==> src/rtl/regb_fifo_arbiter_if.sv <==
// Producer/consumer bus of the register-based FIFO arbiter.
// The almost_full signal exists only when REGB_ARB_AF_EN is defined.
interface regb_fifo_arbiter_if #(
  parameter int unsigned WIDTH = 4,
  parameter int unsigned DEPTH = 4,
  parameter int unsigned NREQ  = 4
);
  localparam int unsigned CntW = $clog2(DEPTH + 1);

  logic [NREQ-1:0]       req;
  logic [NREQ*WIDTH-1:0] data_in;
  logic [NREQ-1:0]       gnt;
  logic                  rd_req;
  logic [WIDTH-1:0]      fifo_si;
  logic                  fifo_shift_in;
  logic                  fifo_shift_out;
  logic [CntW-1:0]       count;
  logic                  empty_n;
  logic                  full;
`ifdef REGB_ARB_AF_EN
  logic                  almost_full;

  modport slave (
    input  req, data_in, rd_req,
    output gnt, fifo_si, fifo_shift_in, fifo_shift_out, count, empty_n, full, almost_full
  );
  modport master (
    output req, data_in, rd_req,
    input  gnt, fifo_si, fifo_shift_in, fifo_shift_out, count, empty_n, full, almost_full
  );
`else
  modport slave (
    input  req, data_in, rd_req,
    output gnt, fifo_si, fifo_shift_in, fifo_shift_out, count, empty_n, full
  );
  modport master (
    output req, data_in, rd_req,
    input  gnt, fifo_si, fifo_shift_in, fifo_shift_out, count, empty_n, full
  );
`endif
endinterface

==> src/rtl/regb_fifo_arbiter.sv <==
// Round-robin write arbiter and occupancy tracker for the register-based FIFO chain.
// Optional registered almost_full flag enabled by defining REGB_ARB_AF_EN.
module regb_fifo_arbiter #(
  parameter int unsigned WIDTH    = 4,
  parameter int unsigned DEPTH    = 4,
  parameter int unsigned NREQ     = 4,
  parameter int unsigned AF_LEVEL = 3
) (
  input  logic               clk_i,
  input  logic               res_i,
  regb_fifo_arbiter_if.slave bus
);
  localparam int unsigned PtrW = $clog2(NREQ);
  localparam int unsigned CntW = $clog2(DEPTH + 1);

  if (DEPTH < 2 || DEPTH > 16 || NREQ < 2 || NREQ > 8 || AF_LEVEL > DEPTH) begin : g_bad_params
    $error("regb_fifo_arbiter: parameter out of range");
  end

  logic [PtrW-1:0]  ptr_q, ptr_d;
  logic [CntW-1:0]  count_q, count_d;
  logic             empty_n_q, full_q;
  logic [NREQ-1:0]  gnt;
  logic [WIDTH-1:0] si;
  logic             found;
  logic             shift_in, shift_out;
  int unsigned      idx;

  // Grant depends only on registered full, so rd_req never reaches gnt.
  always_comb begin
    gnt   = '0;
    si    = '0;
    found = 1'b0;
    idx   = 0;
    ptr_d = ptr_q;
    if (!res_i && !full_q) begin
      for (int unsigned k = 0; k < NREQ; k++) begin
        idx = (32'(ptr_q) + k) % NREQ;
        if (!found && bus.req[idx]) begin
          found    = 1'b1;
          gnt[idx] = 1'b1;
          si       = bus.data_in[idx*WIDTH +: WIDTH];
          ptr_d    = PtrW'((idx + 1) % NREQ);
        end
      end
    end
  end

  assign shift_in  = |gnt;
  assign shift_out = bus.rd_req & empty_n_q & ~res_i;

  always_comb begin
    count_d = count_q;
    unique case ({shift_in, shift_out})
      2'b10:   count_d = count_q + CntW'(1);
      2'b01:   count_d = count_q - CntW'(1);
      default: count_d = count_q;
    endcase
  end

  always_ff @(posedge clk_i) begin
    if (res_i) begin
      ptr_q     <= '0;
      count_q   <= '0;
      empty_n_q <= 1'b0;
      full_q    <= 1'b0;
    end else begin
      ptr_q     <= ptr_d;
      count_q   <= count_d;
      empty_n_q <= (count_d != '0);
      full_q    <= (count_d == CntW'(DEPTH));
    end
  end

`ifdef REGB_ARB_AF_EN
  logic almost_full_q;

  always_ff @(posedge clk_i) begin
    if (res_i) begin
      almost_full_q <= 1'b0;
    end else begin
      almost_full_q <= (count_d >= CntW'(AF_LEVEL));
    end
  end

  assign bus.almost_full = almost_full_q;
`endif

  assign bus.gnt            = gnt;
  assign bus.fifo_si        = si;
  assign bus.fifo_shift_in  = shift_in;
  assign bus.fifo_shift_out = shift_out;
  assign bus.count          = count_q;
  assign bus.empty_n        = empty_n_q;
  assign bus.full           = full_q;

endmodule

==> src/flat_wrapper.sv <==
// flat-port wrapper written by rule: the top's interface ports become plain ports
module regb_fifo_arbiter_flat 
#(
  parameter int unsigned WIDTH    = 4,
  parameter int unsigned DEPTH    = 4,
  parameter int unsigned NREQ     = 4,
  parameter int unsigned AF_LEVEL = 3
)
  (clk_i, res_i, bus_req, bus_data_in, bus_rd_req, bus_gnt, bus_fifo_si, bus_fifo_shift_in, bus_fifo_shift_out, bus_count, bus_empty_n, bus_full);
  regb_fifo_arbiter_if #(.WIDTH(WIDTH), .DEPTH(DEPTH), .NREQ(NREQ)) bus_i ();
  input  logic clk_i;
  input  logic res_i;
  input wire logic [$bits(bus_i.req)-1:0] bus_req;
  input wire logic [$bits(bus_i.data_in)-1:0] bus_data_in;
  input wire logic [$bits(bus_i.rd_req)-1:0] bus_rd_req;
  output wire logic [$bits(bus_i.gnt)-1:0] bus_gnt;
  output wire logic [$bits(bus_i.fifo_si)-1:0] bus_fifo_si;
  output wire logic [$bits(bus_i.fifo_shift_in)-1:0] bus_fifo_shift_in;
  output wire logic [$bits(bus_i.fifo_shift_out)-1:0] bus_fifo_shift_out;
  output wire logic [$bits(bus_i.count)-1:0] bus_count;
  output wire logic [$bits(bus_i.empty_n)-1:0] bus_empty_n;
  output wire logic [$bits(bus_i.full)-1:0] bus_full;
  assign bus_i.req = bus_req;
  assign bus_i.data_in = bus_data_in;
  assign bus_i.rd_req = bus_rd_req;
  assign bus_gnt = bus_i.gnt;
  assign bus_fifo_si = bus_i.fifo_si;
  assign bus_fifo_shift_in = bus_i.fifo_shift_in;
  assign bus_fifo_shift_out = bus_i.fifo_shift_out;
  assign bus_count = bus_i.count;
  assign bus_empty_n = bus_i.empty_n;
  assign bus_full = bus_i.full;
  regb_fifo_arbiter #(.WIDTH(WIDTH), .DEPTH(DEPTH), .NREQ(NREQ), .AF_LEVEL(AF_LEVEL)) u_core (.clk_i(clk_i), .res_i(res_i), .bus(bus_i));
endmodule
==> config.mk <==
export PLATFORM = ihp-sg13g2
export DESIGN_NAME = regb_fifo_arbiter_flat
export DESIGN_NICKNAME = d
export VERILOG_FILES = /design/src/rtl/regb_fifo_arbiter_if.sv /design/src/rtl/regb_fifo_arbiter.sv /design/src/flat_wrapper.sv
export SDC_FILE = /design/constraint.sdc
export NUM_CORES = 1
export LEC_CHECK = 0
export BUFFER_PORTS_ARGS = -buffer_cell sg13g2_buf_1
export CAP_MARGIN = 20
export CORE_UTILIZATION = 48
export CTS_BUF_LIST = sg13g2_buf_4 sg13g2_buf_8
export CTS_CLUSTER_DIAMETER = 60
export DETAILED_ROUTE_END_ITERATION = 10
export PLACE_DENSITY = 0.73
export SYNTH_ARGS = -nofsm -noshare
export SYNTH_HDL_FRONTEND = slang
export SYNTH_SLANG_ARGS = --single-unit
==> constraint.sdc <==
create_clock -name clk_i -period 1.1 [get_ports clk_i]
set_clock_uncertainty 0.05 [all_clocks]
set_input_delay 0.165 -clock clk_i [delete_from_list [all_inputs] [get_ports clk_i]]
set_output_delay 0.165 -clock clk_i [all_outputs]
set_load 0.01 [all_outputs]
==> impl_metrics.json, run 1 <==
{
  "synth.distinct_cells": 28,
  "metal2_length_um": 3060,
  "hp-class": "primary input to register",
  "clk_path_buf_depth": 2,
  "wl_per_cell_um": 21.7,
  "worstHoldEndpoint": "u_core.ptr_q[1]",
  "dp_hpwl_um": 4490,
  "grt_pass1_vias": 1514,
  "drv_fanout": 0,
  "max_freq_mhz": 733,
  "holdPathStages": 3,
  "r2r-start": "u_core.ptr_q[1]",
  "ir_drop_uv": 4540,
  "portBuffers": 37,
  "nWellTaps": 0,
  "rr_endpoint": "u_core.ptr_q[0]",
  "insertion_delay_ns": 0.16,
  "fp.dieArea_um2": 9840,
  "diodes": 0,
  "cap_violations": 0,
  "dr_wl_metal3_um": 2110,
  "synth_area_leaders": "dfrbpq_1 (17%), mux2_1 (9.2%), a22oi_1 (7.7%), nor2_1 (7.3%), o21ai_1 (6.9%)",
  "ys_seq_elements": 7,
  "cp_data_required_time_ns": 0.88,
  "violations": "setup timing",
  "report.final.slew_viol_count": 0,
  "grt-ovfl-total": 0,
  "rsz0062_at_grt": "true",
  "synth_top_cell_area_share": 0.173,
  "cts_buffers": 3,
  "place_ws_ns": -0.250,
  "start_util": 0.513,
  "gp_congestion": 0.482,
  "vias": 1601,
  "layout_setup_ws_ns": -0.263,
  "netlist_area_um2": 1980,
  "slew_headroom": 0.924,
  "grt_usage": 0.0830,
  "p_total_uw": 1280,
  "leakage_uw": 0.0816,
  "end_kind": "primary output",
  "hold_viol": 0,
  "worstSetupStartpointType": "register",
  "cts_tree": "done",
  "core_um2": 3860,
  "rr_worst_depth": 8,
  "antenna_found_initial": 0,
  "clkSlewWorstSetupHoldPaths_ns": 0.03,
  "worst-path-max-fanout": 8,
  "fp.dieW_um": 99.2,
  "setup_viol": 10,
  "worst_pin_slew_ns": 0.190,
  "routed_wl_um": 5770,
  "yosysSeqAreaShare": 0.173,
  "min_from": "res_i",
  "wl_metal4_um": 598,
  "nets": 290,
  "ant_nets": 0,
  "yosysWarningCount": 1,
  "post-route-period-util": 1.24,
  "layout-drive-gt1-share": 0.233,
  "htreeDepth": 1,
  "grt_start_max_net_pins": 9,
  "power_density_nw_per_um2": 434,
  "fp.dieH_um": 99.2,
  "cts.sinks": 7,
  "grt_pass1_wl_um": 9240,
  "area_delta_synth_final_pct": 48.4,
  "critPathKind": "register to primary output",
  "first_iter_violations": 137,
  "vias_per_cell": 6.02,
  "reg2reg_slack_ns": -0.08,
  "pin_count": 38,
  "synth_top_cell_by_area": "dfrbpq_1",
  "rows": 16,
  "fin_crit_ns": 1.36,
  "status": "finished with violations",
  "drc_errors": 0,
  "synth_area_per_cell_um2": 12.4,
  "first_pass_iters": 4,
  "critPathArrivalTime_ns": 1.15,
  "cts_root_buf": "buf_4",
  "syn_inst": 159
}
==> cell usage after synthesis (all sizes together) <==
library cell  number
o21ai             15
and2              12
a21o               4
nand2b             3
and3               2
dfrbpq             7
mux2              12
xnor2              4
or2                4
nand2              6
nor3               3
buf               11
nand3b             2
nor2              20
inv                6
a21oi             11
nand3              3
nor2b              8
a221oi             9
a22oi             14
tiehi              1
nor4               2
==> cell families (layout without fill, tap and decap cells) <==
| family | Yosys count | after routing | share of synthesized area |
|---|---|---|---|
| and+or+nand+nor | 65 | 65 | 0.284 |
| AOI/OAI and AO/OA | 53 | 53 | 0.289 |
| buffers and inverters | 17 | 118 | 0.109 |
| muxes | 12 | 12 | 0.112 |
| DFF | 7 | 7 | 0.173 |
| xor gates and xnor gates | 4 | 4 | 0.0293 |
| other | 1 | 7 | 0.00367 |
==> cells in the final DEF, fill, tap and decap left out, drive strengths merged, types with 3 or more instances in the layout <==
master    n
buf     111
nand2     6
or2       4
nand2b    3
nand3     3
tiehi     7
inv       7
dfrbpq    7
nor2b     8
nor3      3
a21oi    11
mux2     12
o21ai    15
a22oi    14
xnor2     4
and2     12
a221oi    9
a21o      4
nor2     20
==> routing by layer <==
layer   part of all wire  GRT usage
Metal2              0.53      0.246
Metal3              0.37      0.101
Metal4              0.10    0.00407
Metal5                 0          0
==> timing repair <==
item | 4_1_cts | 5_1_grt
pin swaps | 9 | 14
hold buffers | 0 | 0
setup buffers | 5 | 10
cloned | 0 | 0
setup endpoints to repair | 11 | 14
resized for setup | 30 | 29
==> metrics by stage <==
step            util  std cells  instance area, um2  TNS, ns  hold slack [ns]
2_1_floorplan      -        165                2020        0            0.227
3_3_place_gp   0.663        249                2560    -1.23            0.315
3_5_place_dp   0.663        249                2560    -1.69            0.329
4_1_cts        0.709        258                2740    -1.38            0.209
5_1_grt        0.761        266                2940    -2.61            0.231
6_report       0.761        266                2940    -1.50            0.210
==> flip-flops by register name, indices dropped and copies added, names as in the netlist <==
signal and count:
u_core.bus.empty_n 1, u_core.bus.count 3, u_core.bus.full 1, u_core.ptr_q 2
==> worst max-delay path, stage by stage, from the launching register on <==
cell,delay [ns]
dfrbpq_2,0.21
buf_1,0.08
o21ai_1,0.05
a22oi_1,0.10
o21ai_1,0.11
buf_2,0.11
a22oi_1,0.08
o21ai_1,0.05
and2_1,0.11
buf_2,0.08
==> area by class of cell <==
class                           instances  area, um2
Fill cell                             176        924
Timing Repair Buffer                  108        934
Multi-Input combinational cell        134       1500
Tie cell                                7       50.8
Clock buffer                            3       43.5
Clock inverter                          1       5.44
Inverter                                6       52.6
Sequential cell                         7        348
==> power breakdown <==
group / total (uW) / internal, uW / switching (uW)
sequential: 417 / 389 / 28.1
clock: 163 / 102 / 60.4
combinational: 696 / 364 / 332
==> worst max-delay path by stage <==
stage,end,cells after the start,slack [ns],startpoint
2_1_floorplan,bus_fifo_si[0],7,0.005,bus_req[2]
3_3_place_gp,bus_fifo_si[0],9,-0.22,bus_req[1]
3_5_place_dp,bus_fifo_si[0],9,-0.25,bus_req[1]
4_1_cts,bus_fifo_si[1],8,-0.24,u_core.ptr_q[1]
5_1_grt,bus_fifo_si[0],8,-0.36,u_core.ptr_q[1]
6_report,bus_fifo_si[1],9,-0.26,u_core.ptr_q[1]
(Power assumes the default switching activity.)
==> run 2, diff against run 1 <==
--- a/config.mk
+++ b/config.mk
@@ -13,4 +13,5 @@
 export DETAILED_ROUTE_END_ITERATION = 10
 export PLACE_DENSITY = 0.73
+export SKIP_LAST_GASP = 1
 export SYNTH_ARGS = -nofsm -noshare
 export SYNTH_HDL_FRONTEND = slang
==> constraint.sdc (replaced) <==
create_clock -name clk_i -period 1.5 [get_ports clk_i]
set_clock_uncertainty 0.05 [all_clocks]
set_input_delay 0.15 -clock clk_i [delete_from_list [all_inputs] [get_ports clk_i]]
set_output_delay 0.15 -clock clk_i [all_outputs]
set_load 0.01 [all_outputs]
==> run 2 against run 1 <==
  * The run now ends clean
  * Critical path depth did not move
  * Utilization fell by 14 points
  * Register-to-register slack improved by 0.38 ns
  * Routed wire length fell by 17%
  * Critical endpoint is now bus_fifo_si[2]
  * Count of clock-buffer cells in the layout did not move
  * Largest cell class unchanged
==> impl_metrics.json, run 2 (synthesis gave the netlist of run 1 again) <==
{
  "status": "completed",
  "cts_tree": "done",
  "nets": 243,
  "fp.dieArea_um2": 9840,
  "critPathMostFrequentCell": "buf_1",
  "fp.dieW_um": 99.2,
  "worstHoldEndpoint": "u_core.ptr_q[1]",
  "grt_pass1_vias": 1300,
  "cts_buffers": 3,
  "wl_per_cell_um": 22.0,
  "cts_root_buf": "buf_4",
  "ir_drop_uv": 3310,
  "max_freq_mhz": 713,
  "gp_congestion": 0.482,
  "reg2reg_slack_ns": 0.30,
  "rows": 16,
  "routed_wl_um": 4810,
  "hold_viol": 0,
  "clkSlewWorstSetupHoldPaths_ns": 0.03,
  "drc_errors": 0,
  "portBuffers": 37,
  "layout-drive-gt1-share": 0.0959,
  "grt-ovfl-total": 0,
  "end_kind": "primary output",
  "critPathKind": "primary input to primary output",
  "critPathArrivalTime_ns": 1.20,
  "path_cells": "buf_1, buf_2, buf_1, o21ai_1, and2_1, a221oi_1, a21o_1, a21oi_1, buf_1",
  "clk_path_buf_depth": 2,
  "vias": 1349,
  "setup_viol": 0,
  "grt_pass1_wl_um": 7780,
  "worstSetupStartpointType": "primary input",
  "leakage_uw": 0.102,
  "area_delta_synth_final_pct": 21.2,
  "worst-path-max-fanout": 8,
  "diodes": 0,
  "layout_common_cells": "buf_1 (53), nor2_1 (18), o21ai_1 (15)",
  "drv_fanout": 0,
  "ant_nets": 0,
  "slew_headroom": 0.911,
  "cp_data_required_time_ns": 1.30,
  "largest_register_ffs": 3,
  "nWellTaps": 0,
  "post-route-period-util": 0.934,
  "report.final.slew_viol_count": 0,
  "first_iter_violations": 129,
  "worst_pin_slew_ns": 0.223,
  "antenna_found_initial": 0,
  "rr_endpoint": "u_core.ptr_q[0]",
  "power_density_nw_per_um2": 339,
  "fp.dieH_um": 99.2,
  "path_delay_family": "buffers and inverters",
  "rsz0062_at_grt": "false",
  "tns_ns": 0,
  "holdPathStages": 2,
  "start_util": 0.513,
  "r2r-start": "u_core.ptr_q[1]",
  "min_from": "res_i",
  "layout_commonest_cell": "buf_1",
  "hp-class": "primary input to register",
  "vias_per_cell": 6.16,
  "htreeDepth": 1,
  "cp_slowest_stage_delay_ns": 0.17,
  "grt_usage": 0.0704,
  "worst_hold_slack_ns": 0.123,
  "core_um2": 3860,
  "grt_start_max_net_pins": 9,
  "cts.sinks": 7,
  "fin_crit_ns": 1.40,
  "insertion_delay_ns": 0.16,
  "dp_hpwl_um": 4020,
  "pin_count": 38,
  "cpMaxStageDelayCell": "a221oi_1",
  "rr_worst_depth": 7,
  "first_pass_iters": 4,
  "cap_violations": 0,
  "critPathBufInv": 4
}
## run 2: cell count changes in the layout (fill, tap and decap cells not counted), sizes merged
cell,before,now
buf,111,64
## run 2: through the flow
stage	cells	total power, uW	setup WS [ns]	util	instance area, um2
2_1_floorplan	165	576	0.432	-	2020
3_3_place_gp	211	653	0.0874	0.586	2260
4_1_cts	218	793	0.0177	0.608	2350
3_5_place_dp	211	664	0.0574	0.586	2260
5_1_grt	219	868	0.000422	0.621	2400
6_report	219	812	0.0984	0.621	2400
## run 2: how the worst max path moves through the flow
stage | start | endpoint | slack (ns) | depth (start not counted)
final | bus_req[2] | bus_fifo_si[2] | 0.1 | 9
after global routing | bus_req[2] | bus_fifo_si[2] | 0.0004 | 9
after CTS | u_core.ptr_q[0] | bus_fifo_si[0] | 0.02 | 7
after detailed placement | bus_req[2] | bus_fifo_si[0] | 0.06 | 9
after global placement | bus_req[2] | bus_fifo_si[0] | 0.09 | 9
after floorplan | u_core.ptr_q[1] | bus_fifo_si[1] | 0.43 | 7
## run 2: power breakdown
group          total, uW  switching (uW)  internal [uW]
clock network        118            43.2           74.9
registers            301            17.8            283
logic                393             206            187
total                812             267            545
## run 2: layout make-up
cell class | instances | area, um2
fill | 226 | 1460
multi-input combinational | 134 | 1430
timing repair buffer | 61 | 492
sequential | 7 | 345
tie | 7 | 50.8
clock buffer | 3 | 43.5
inverter | 6 | 36.3
clock inverter | 1 | 5.44
## run 2: metal layers
layer	global-route usage	wire length [um]	vias up
Metal2	0.193	2630	595
Metal1	-	-	699
Metal4	0.00864	303	0
Metal3	0.0939	1880	55
Metal5	0	0	-
## run 2: repair_timing
action	CTS	global route
pin swaps	2	2
resized for setup	3	8
setup endpoints to repair	3	4
hold buffers	0	0
gates cloned	0	0
setup buffers	3	1
